**src/rtl/vga_timing_pkg.sv**
```systemverilog
// Shared VGA timing constants and sync-tracker state encoding, used by both the
// generator and the capture side.
package vga_timing_pkg;

  localparam int WIDTH_DEF   = 640;
  localparam int DEPTH_DEF   = 480;
  localparam int H_PULSE_DEF = 96;
  localparam int H_BP_DEF    = 48;
  localparam int H_FP_DEF    = 16;
  localparam int V_PULSE_DEF = 2;
  localparam int V_BP_DEF    = 33;
  localparam int V_FP_DEF    = 10;

  localparam int H_TOTAL = H_PULSE_DEF + H_BP_DEF + WIDTH_DEF + H_FP_DEF;
  localparam int V_TOTAL = V_PULSE_DEF + V_BP_DEF + DEPTH_DEF + V_FP_DEF;

  localparam int H_ACT_START = H_PULSE_DEF + H_BP_DEF;
  localparam int V_ACT_START = V_PULSE_DEF + V_BP_DEF;

  localparam int CNT_W = 10;

  typedef enum logic {
    HUNT   = 1'b0,
    LOCKED = 1'b1
  } sync_state_t;

endpackage

```
**src/rtl/sync_edge_detect.sv**
```systemverilog
// Registers one active-low sync input and flags its falling edge; history
// resets high so a reset never produces a phantom edge.
module sync_edge_detect (
  input  logic clk,
  input  logic rst,
  input  logic d,
  output logic fall
);

  logic d_r;
  logic d_prev;

  always_ff @(posedge clk) begin
    if (rst) begin
      d_r    <= 1'b1;
      d_prev <= 1'b1;
    end else begin
      d_r    <= d;
      d_prev <= d_r;
    end
  end

  assign fall = d_prev & ~d_r;

endmodule

```
**src/rtl/vga_capture.sv**
```systemverilog
// VGA receiver: recovers line/frame position from hsync/vsync and emits
// active-area pixels as 8-bit grey with coordinates and frame markers.
module vga_capture
  import vga_timing_pkg::*;
#(
  parameter int WIDTH   = WIDTH_DEF,
  parameter int DEPTH   = DEPTH_DEF,
  parameter int H_PULSE = H_PULSE_DEF,
  parameter int H_BP    = H_BP_DEF,
  parameter int H_FP    = H_FP_DEF,
  parameter int V_PULSE = V_PULSE_DEF,
  parameter int V_BP    = V_BP_DEF,
  parameter int V_FP    = V_FP_DEF
) (
  input  logic                       dclk,
  input  logic                       clr,
  input  logic                       hsync,
  input  logic                       vsync,
  input  logic [2:0]                 red,
  input  logic [2:0]                 green,
  input  logic [2:0]                 blue,
  output logic                       pix_valid,
  output logic [7:0]                 pix_data,
  output logic [$clog2(WIDTH)-1:0]   pix_x,
  output logic [$clog2(DEPTH)-1:0]   pix_y,
  output logic                       sof,
  output logic                       eol,
  output logic                       frame_done,
  output logic                       locked,
  output logic                       sync_err
);

  localparam int XW = $clog2(WIDTH);
  localparam int YW = $clog2(DEPTH);

  localparam logic [CNT_W-1:0] LINE_LAST  = CNT_W'(H_PULSE + H_BP + WIDTH + H_FP - 1);
  localparam logic [CNT_W-1:0] FRAME_LAST = CNT_W'(V_PULSE + V_BP + DEPTH + V_FP - 1);
  localparam logic [CNT_W-1:0] H_START    = CNT_W'(H_PULSE + H_BP);
  localparam logic [CNT_W-1:0] H_END      = CNT_W'(H_PULSE + H_BP + WIDTH - 1);
  localparam logic [CNT_W-1:0] V_START    = CNT_W'(V_PULSE + V_BP);
  localparam logic [CNT_W-1:0] V_END      = CNT_W'(V_PULSE + V_BP + DEPTH - 1);
  localparam logic [CNT_W-1:0] CNT_MAX    = '1;

  function automatic logic [7:0] grey_of(input logic [2:0] r,
                                         input logic [2:0] g,
                                         input logic [2:0] b);
    logic [4:0] s;
    logic [2:0] a;
    s = {2'b00, r} + {1'b0, g, 1'b0} + {2'b00, b};
    a = s[4:2];
    return {a, a, a[2:1]};
  endfunction

  logic hsync_fall;
  logic vsync_fall;

  sync_edge_detect u_hsync_det (
    .clk  (dclk),
    .rst  (clr),
    .d    (hsync),
    .fall (hsync_fall)
  );

  sync_edge_detect u_vsync_det (
    .clk  (dclk),
    .rst  (clr),
    .d    (vsync),
    .fall (vsync_fall)
  );

  // Stage p0: input register, same stage as the sync edge detectors
  logic [2:0] red_r;
  logic [2:0] green_r;
  logic [2:0] blue_r;

  always_ff @(posedge dclk) begin
    red_r   <= red;
    green_r <= green;
    blue_r  <= blue;
  end

  // Stage p1: colour delayed one more cycle to line up with hcount/vcount
  logic [2:0] red_p1;
  logic [2:0] green_p1;
  logic [2:0] blue_p1;

  always_ff @(posedge dclk) begin
    red_p1   <= red_r;
    green_p1 <= green_r;
    blue_p1  <= blue_r;
  end

  sync_state_t      state;
  logic [CNT_W-1:0] hcount;
  logic [CNT_W-1:0] vcount;
  logic             v_pend;

  logic v_clear;
  logic h_bad;
  logic v_bad;
  logic cnt_lost;
  logic lose_lock;
  logic h_act;
  logic v_act;
  logic pix_now;

  always_comb begin
    v_clear   = hsync_fall && (v_pend || vsync_fall);
    h_bad     = hsync_fall && (hcount != LINE_LAST);
    v_bad     = v_clear && (vcount != FRAME_LAST);
    cnt_lost  = (hcount == CNT_MAX);
    lose_lock = (state == LOCKED) && (h_bad || v_bad || cnt_lost);
    h_act     = (hcount >= H_START) && (hcount <= H_END);
    v_act     = (vcount >= V_START) && (vcount <= V_END);
    // A cycle that drops lock must not also emit a pixel
    pix_now   = (state == LOCKED) && !lose_lock && h_act && v_act;
  end

  // Stage p2: timing tracker, lock FSM and registered pixel outputs
  always_ff @(posedge dclk) begin
    if (clr) begin
      state      <= HUNT;
      locked     <= 1'b0;
      sync_err   <= 1'b0;
      hcount     <= '0;
      vcount     <= '0;
      v_pend     <= 1'b0;
      pix_valid  <= 1'b0;
      pix_data   <= '0;
      pix_x      <= '0;
      pix_y      <= '0;
      sof        <= 1'b0;
      eol        <= 1'b0;
      frame_done <= 1'b0;
    end else begin
      hcount <= hsync_fall ? '0 : hcount + 1'b1;

      if (v_clear) begin
        vcount <= '0;
        v_pend <= 1'b0;
      end else begin
        if (hsync_fall) vcount <= vcount + 1'b1;
        if (vsync_fall) v_pend <= 1'b1;
      end

      case (state)
        HUNT: begin
          if (v_clear) begin
            state  <= LOCKED;
            locked <= 1'b1;
          end
        end
        LOCKED: begin
          if (lose_lock) begin
            state    <= HUNT;
            locked   <= 1'b0;
            sync_err <= 1'b1;
          end
        end
        default: begin
          state  <= HUNT;
          locked <= 1'b0;
        end
      endcase

      pix_valid  <= pix_now;
      pix_data   <= pix_now ? grey_of(red_p1, green_p1, blue_p1) : '0;
      pix_x      <= pix_now ? XW'(hcount - H_START) : '0;
      pix_y      <= pix_now ? YW'(vcount - V_START) : '0;
      sof        <= pix_now && (hcount == H_START) && (vcount == V_START);
      eol        <= pix_now && (hcount == H_END);
      frame_done <= pix_now && (hcount == H_END) && (vcount == V_END);
    end
  end

endmodule
```
**config.mk**
```make
export PLATFORM = ihp-sg13g2
export DESIGN_NAME = vga_capture
export DESIGN_NICKNAME = d
export VERILOG_FILES = /design/src/rtl/vga_timing_pkg.sv /design/src/rtl/sync_edge_detect.sv /design/src/rtl/vga_capture.sv
export SDC_FILE = /design/constraint.sdc
export NUM_CORES = 1
export LEC_CHECK = 0
export ABC_AREA = 1
export BUFFER_PORTS_ARGS = -buffer_cell sg13g2_buf_2
export CORE_MARGIN = 30
export CORE_UTILIZATION = 45
export CTS_CLUSTER_DIAMETER = 30
export CTS_CLUSTER_SIZE = 8
export DETAILED_ROUTE_END_ITERATION = 12
export PLACE_DENSITY = 0.67
export RECOVER_POWER = 25
export SLEW_MARGIN = 20
export SYNTH_ARGS = -nofsm -noshare
export SYNTH_HDL_FRONTEND = slang
export SYNTH_SLANG_ARGS = --single-unit
```
**constraint.sdc**
```tcl
create_clock -name dclk -period 1.3 [get_ports dclk]
set_input_delay 0.065 -clock dclk [delete_from_list [all_inputs] [get_ports dclk]]
set_output_delay 0.065 -clock dclk [all_outputs]
set_load 0.03 [all_outputs]
```
# Word level (Yosys, flattened, before mapping)
# Cells that the tools add are included.
[classes] add_sub_neg=6 order_cmp=4 eq_ne=9 n_mux=6 bitwise=6 n_reduce_logical=22
[ops] cell="10-bit == test, second input constant" n=3
[ops] cell="10-bit by 1-bit adder with 10-bit output, second input constant" n=2
[ops] cell="10-bit less-or-equal comparator, second input constant" n=2
[ops] cell="10-bit inequality test, second input constant" n=2
[ops] cell="1-bit logical AND" n=13
[ops] cell="10-bit by 6-bit == test with 1-bit output, second input constant" n=1
[ops] cell="10-bit by 8-bit == test with 1-bit output, second input constant" n=1
[ops] cell="10-bit by 6-bit >= comparator with 1-bit output, second input constant" n=1
[ops] cell="10-bit by 8-bit >= comparator with 1-bit output, second input constant" n=1
[ops] cell="10-bit by 8-bit subtractor with 10-bit output, second input constant" n=1
[ops] cell="9-bit by 6-bit subtractor with 9-bit output, second input constant" n=1
[ops] cell="2-bit OR reduction" n=3
[ops] cell="3-bit by 4-bit adder with 5-bit output" n=1
[ops] cell="5-bit by 3-bit adder with 5-bit output" n=1
[ops] cell="1-bit 2-to-1 mux" n=4
[ops] cell="1-bit NOT" n=4
[ops] cell="1-bit one-hot mux with 2 select lines" n=2
[ops] cell="2-bit AND reduction" n=2
[ops] cell="1-bit logical OR" n=3
[ops] cell="1-bit bitwise AND" n=2
[ops] cell="2-bit by 1-bit inequality test with 1-bit output, second input constant" n=1
[ops] cell="2-bit inequality test, second input constant" n=1
[ops] cell="1-bit zero test" n=1
[word_totals] regBits=77 in_bits=13 out_inout_bits=33 word_cells=76

# Depth between registers and ports, before layout
[depth] word_depth=14 depth_mapped=11

# Modules after synthesis
# From an unflattened synthesis, not the netlist that was laid out.
[hier_totals] cells_unflattened=308 hier_area_um2=5679.1
[by_module_without_submodules] module="vga_capture" instances=1 cells_per_inst=288 area_each_um2=5338.0 seq_area_each_um2=3331.2
[by_module_without_submodules] module="sync_edge_detect" instances=2 cells_per_inst=10 area_each_um2=170.6 seq_area_each_um2=98.0

# Worst setup path after synthesis
# OpenSTA, ideal clock, no wires.
[synth_path] path_type="register to register" start="register vcount[0]" end="register pix_x[8]" setup_ns=0.121 arrival_ns=0.958 slack_ns=0.221 path_stages_with_launch=10 path_buffers=1 period_less_slack_ns=1.079 cell_sequence="dfrbpq_1 > nand2_2 > nand3b_1 > nand2_2 > nand2_1 > nand2_1 > nor2_2 > nand2_2 > buf_8 > a21oi_2"
[synth_between] elab_chain_cells=11
[synth_lines] item="start: declaration" line="vga_capture.sv:95" rtl="logic [CNT_W-1:0] vcount;"
[synth_lines] item="start signal: assignment" line="vga_capture.sv:142" rtl="if (hsync_fall) vcount <= vcount + 1'b1;"
[synth_lines] item="10-bit inequality test" line="vga_capture.sv:110" rtl="v_bad = v_clear && (vcount != FRAME_LAST);"
[synth_lines] item="1-bit logical AND" line="vga_capture.sv:110"
[synth_lines] item="1-bit logical OR (2 in a row)" line="vga_capture.sv:112" rtl="lose_lock = (state == LOCKED) && (h_bad || v_bad || cnt_lost);"
[synth_lines] item="1-bit logical AND" line="vga_capture.sv:112"
[synth_lines] item="1-bit zero test" line="vga_capture.sv:116" rtl="pix_now = (state == LOCKED) && !lose_lock && h_act && v_act;"
[synth_lines] item="1-bit logical AND (2 in a row)" line="vga_capture.sv:116"
[synth_lines] item="1-bit logical AND (*)" line="vga_capture.sv:116"
[synth_lines] item="1-bit NOT (no line) (*)"
[synth_lines] item="2-bit OR reduction (no line) (*)"
[synth_lines] item="end signal: assignment" line="vga_capture.sv:168" rtl="pix_x <= pix_now ? XW'(hcount - H_START) : '0;"
[synth_lines] item="end: declaration" line="vga_capture.sv:24" rtl="output logic [$clog2(WIDTH)-1:0] pix_x,"
# Every way passes the cells marked *; elsewhere a longest branch is shown, timed or not.
# A chain may end at the register's enable or synchronous reset.

# Worst setup path in the final report
[layout_path] start="register hcount[1]" end="register pix_data[5]"
[layout_between] elab_chain_cells=11
[layout_lines] item="start: declaration" line="vga_capture.sv:94" rtl="logic [CNT_W-1:0] hcount;"
[layout_lines] item="start signal: assignment" line="vga_capture.sv:136" rtl="hcount <= hsync_fall ? '0 : hcount + 1'b1;"
[layout_lines] item="parallel branches: the longest is 7 deep, another holds 10-bit by 8-bit >= comparator with 1-bit output"
[layout_lines] item="1-bit logical AND (*) (2 in a row)" line="vga_capture.sv:116"
[layout_lines] item="1-bit NOT (no line) (*)"
[layout_lines] item="2-bit OR reduction (no line) (*)"
[layout_lines] item="end signal: assignment" line="vga_capture.sv:167" rtl="pix_data <= pix_now ? grey_of(red_p1, green_p1, blue_p1) : '0;"
[layout_lines] item="end: declaration" line="vga_capture.sv:23" rtl="output logic [7:0] pix_data,"
# Mark *: on every way between the ends.

==> summary.md <==
During tapcell insertion the tool placed 0 well taps. CTS saw 72 sinks. Pin placement for this block handled 46 I/O pins. Wire segments on Metal3 add up to 3750 µm in the final route. The final route contains 2200 vias. In the layout the commonest cells are sg13g2_tiehi (72), sg13g2_dfrbpq_1 (69), sg13g2_buf_2 (45). The logs give 0 for the final hold violation count and 0 for the count of antenna-violating nets left after detailed routing. Cell count after synthesis: 299. The worst setup path is captured at a register. The analysis attributes to cell leakage a power of 345 nW. Using the TritonRoute via totals, the vias-per-cell ratio works out to 4.69. The run finished, with violations left. The area share of the largest cell type after synthesis was 63.1%; the number of slew-limit violations in the final report was 0. The number of max-fanout violations in the final report came out at 1.

The run gives 12200 µm² as the core outline area. Data arrives at the worst endpoint at 1.42 ns. The logs give 46.0% for the effective utilization at floorplan and 29 for the number of rows in the core area. The most used cell along the critical path is sg13g2_nand2_2.

Number of nets in the layout: 476. Setup slack closes at 0.0969 ns. The detailed router finished its first iteration with 120 violations.

Timing would allow up to 0.831 GHz. Highest net fanout along the worst path: 8. STA classifies the critical path startpoint as a register. The clock root buffer was sg13g2_buf_4. The logs give 2 for the maximum number of buffers from clock root to sink and 1 for the total of warnings raised by yosys. Traced cell by cell, the critical path runs through nand2_2 > nor2_2 > nand2_2 > nor2_2 > nand2_2 > nor3_2 > a21oi_2 > nand2_2 > buf_4 > nor2_2. Of all cell types, the one taking the most synthesized area is sg13g2_dfrbpq_1. For the Metal4 wire length, the log shows 203 µm. The synthesis-to-layout area growth is 30.3%. On the worst path, the slowest cell contributes a delay of 0.20 ns. Clock-pin slew was measured on the worst setup and hold paths at 0.03 ns. The critical path is of the register to register type.

The number of antenna violations at the first check in global routing was 0; the average cell area after synthesis was 18.7 µm². The checks that failed: max-fanout violations. Entering global routing, the biggest net connects 17 pins. In the global route stage, overall resource usage came out at 4.44%.

The die is 171 µm wide. The die is 171 µm tall. CTS built an H-tree with a depth of 4.

Worst slack at placement: 0.0258 ns. At the end of routability-driven placement, the weighted congestion stood at 0.484. Full die area: 29400 µm². The finished layout holds 469 standard cells, fillers aside. The ratio of final minimum period to clock period was 92.5%; the cell count after placement was 425. The total wirelength of the detailed-routed design is 9010 µm.

In this run the tightest slew margin relative to its limit is 89.1%. The smallest clock period supported by the final layout is computed as 1.20 ns. Summing internal, switching and leakage power gives 0.00470 W. For the first-pass GRT wire length, the log shows 14400 µm. The filler cell count came out at 646.

For the number of global-route vias before repair, the log shows 2368. TritonCTS built the clock tree. The mapped cell area was 5590 µm². In the final layout, the share of cells above drive strength 1 is 24.3%.

For the worst-skew pair, the clock arrives at the later sink with an insertion delay of 0.33 ns. The antenna diode instance count came out at 0. After synthesis, the netlist uses 28 different library cells. The tools report the number of detailed-route iterations in the first pass as 4. Data required time of the worst path: 1.51 ns. The cell with the largest stage delay on the worst path was sg13g2_dfrbpq_2. For the detailed-route DRC error count, the log shows 0. Between clock sinks in the finished design, the worst skew comes to 0.00688 ns. Dividing total power by cell area gives a power density of 646 nW/µm². The routed wire length per instance was 19.2 µm. In this run, CTS created clock tree buffers numbering 17. For this block, wires on Metal2 add up to 5060 µm.

The hold-critical path depth came out at 0. For this run, the register share of the synthesized area comes to 63.1%. The pin slew with the least headroom to its limit came out at 0.274 ns. Summed over all nets, the half-perimeter wirelength after detailed placement is 7090 µm.

Sorting the synthesized cells by area gives the leading types as sg13g2_dfrbpq_1 (63%), sg13g2_nand2_1 (5.2%), sg13g2_nor2_2 (4.1%). The tool flagged a number of max-cap violations equal to 0. Counting flops and latches in the post-synthesis netlist gives 72. Leaving out fill and tap cells, the most frequent cell in the layout is sg13g2_tiehi. The path class of the tightest hold or removal check is register to register. The logic depth of the worst register-to-register path works out to 10. During placement, the flow inserted port buffers numbering 45. Setup violations remaining at the end of the flow were counted as 0.

The worst-case IR drop observed on VDD is 9.78 mV. For this run the aggregate overflow at the end of global routing stands at 0.
## metrics by stage
step | area [µm²] | hold slack, ns | utilization [%] | TNS, ns
final | 7280 | 0.192 | 59.9 | 0
after global placement | 6580 | 0.156 | 54.1 | 0
after global routing | 7280 | 0.176 | 59.9 | -0.00828
after floorplan | 6110 | 0.0972 | - | 0
after detailed placement | 6580 | 0.156 | 54.1 | 0
after CTS | 7210 | 0.184 | 59.3 | 0
## worst max-delay path, delay by kind of cell (launching register included)
kind / cells / cell delay (ns)
simple gates: 8 / 0.67
buf+inv: 1 / 0.14
flops: 1 / 0.20
compound gates: 1 / 0.06
## cell usage after synthesis
library cell / instances
sg13g2_buf_1: 7
sg13g2_nor2b_2: 4
sg13g2_nor4_1: 3
sg13g2_buf_8: 2
sg13g2_dfrbpq_1: 72
sg13g2_a21oi_2: 4
sg13g2_nor2_2: 21
sg13g2_xor2_1: 1
sg13g2_nand2_2: 8
sg13g2_o21ai_1: 3
sg13g2_a21oi_1: 13
sg13g2_nor2b_1: 7
sg13g2_inv_2: 1
sg13g2_inv_1: 26
sg13g2_a221oi_1: 1
sg13g2_nor2_1: 30
sg13g2_xnor2_1: 9
sg13g2_nand4_1: 3
sg13g2_nor3_2: 5
sg13g2_nand3_1: 4
sg13g2_nand2b_1: 8
sg13g2_tiehi: 1
sg13g2_and3_1: 1
sg13g2_nand3b_1: 2
sg13g2_nand2b_2: 1
sg13g2_nor3_1: 21
sg13g2_nand2_1: 40
sg13g2_inv_4: 1
## power by group
| part | internal (W) | total [W] | switching (W) |
|---|---|---|---|
| sequential | 0.00302 | 0.00303 | 0.0000142 |
| combinational | 0.0000685 | 0.000154 | 0.0000858 |
| clock | 0.000944 | 0.00152 | 0.000574 |
| total | 0.00403 | 0.00470 | 0.000674 |
## cell type report
class / instances / area [µm²] / area share [%]
Clock buffer: 17 / 392 / 5.38
Clock inverter: 8 / 43.5 / 0.598
Inverter: 28 / 160 / 2.19
Multi-Input combinational cell: 189 / 1810 / 24.9
Sequential cell: 72 / 3530 / 48.5
Tie cell: 72 / 523 / 7.17
Timing Repair Buffer: 83 / 824 / 11.3
## final timing paths
check | start | to | slack (ns)
max | hcount[1]$_SDFF_PP0_ | pix_data[5]$_SDFF_PP0_ | 0.1
min | red_r[2]$_DFF_P_ | red_p1[2]$_DFF_P_ | 0.19
max reg2reg | hcount[1]$_SDFF_PP0_ | pix_data[5]$_SDFF_PP0_ | 0.1
min reg2reg | red_r[2]$_DFF_P_ | red_p1[2]$_DFF_P_ | 0.19
## timing repair
action | CTS | global route
setup endpoints to repair | 0 | 30
hold endpoints to repair | 12 | 0
resized for setup | 0 | 6
setup buffers | 0 | 8
hold buffers | 12 | 0
## routing by layer
metal | share of wire (%) | up-vias | GRT usage, %
Metal5 | 0 | - | 0
Metal4 | 2.3 | 0 | 0.138
Metal3 | 42 | 36 | 6.95
Metal2 | 56 | 889 | 11.1
Metal1 | - | 1275 | -
## cells by family (layout without fill, tap and decap cells)
family / Yosys count / in the layout / synth area share, %
AND/OR/NAND/NOR: 158 / 158 / 25.7
AO/OA/AOI/OAI: 21 / 21 / 3.89
buffers and inverters: 37 / 136 / 4.61
flip-flops: 72 / 72 / 63.1
other: 1 / 72 / 0.130
XOR/XNOR: 10 / 10 / 2.60
## sequential cells by signal, summed over array words and instances (netlist names), 3 cells and up
name      count
hcount       10
pix_x        10
vcount       10
pix_y         9
blue_p1       3
blue_r        3
green_p1      3
green_r       3
pix_data      3
red_p1        3
red_r         3
(Power assumes the default switching activity.)
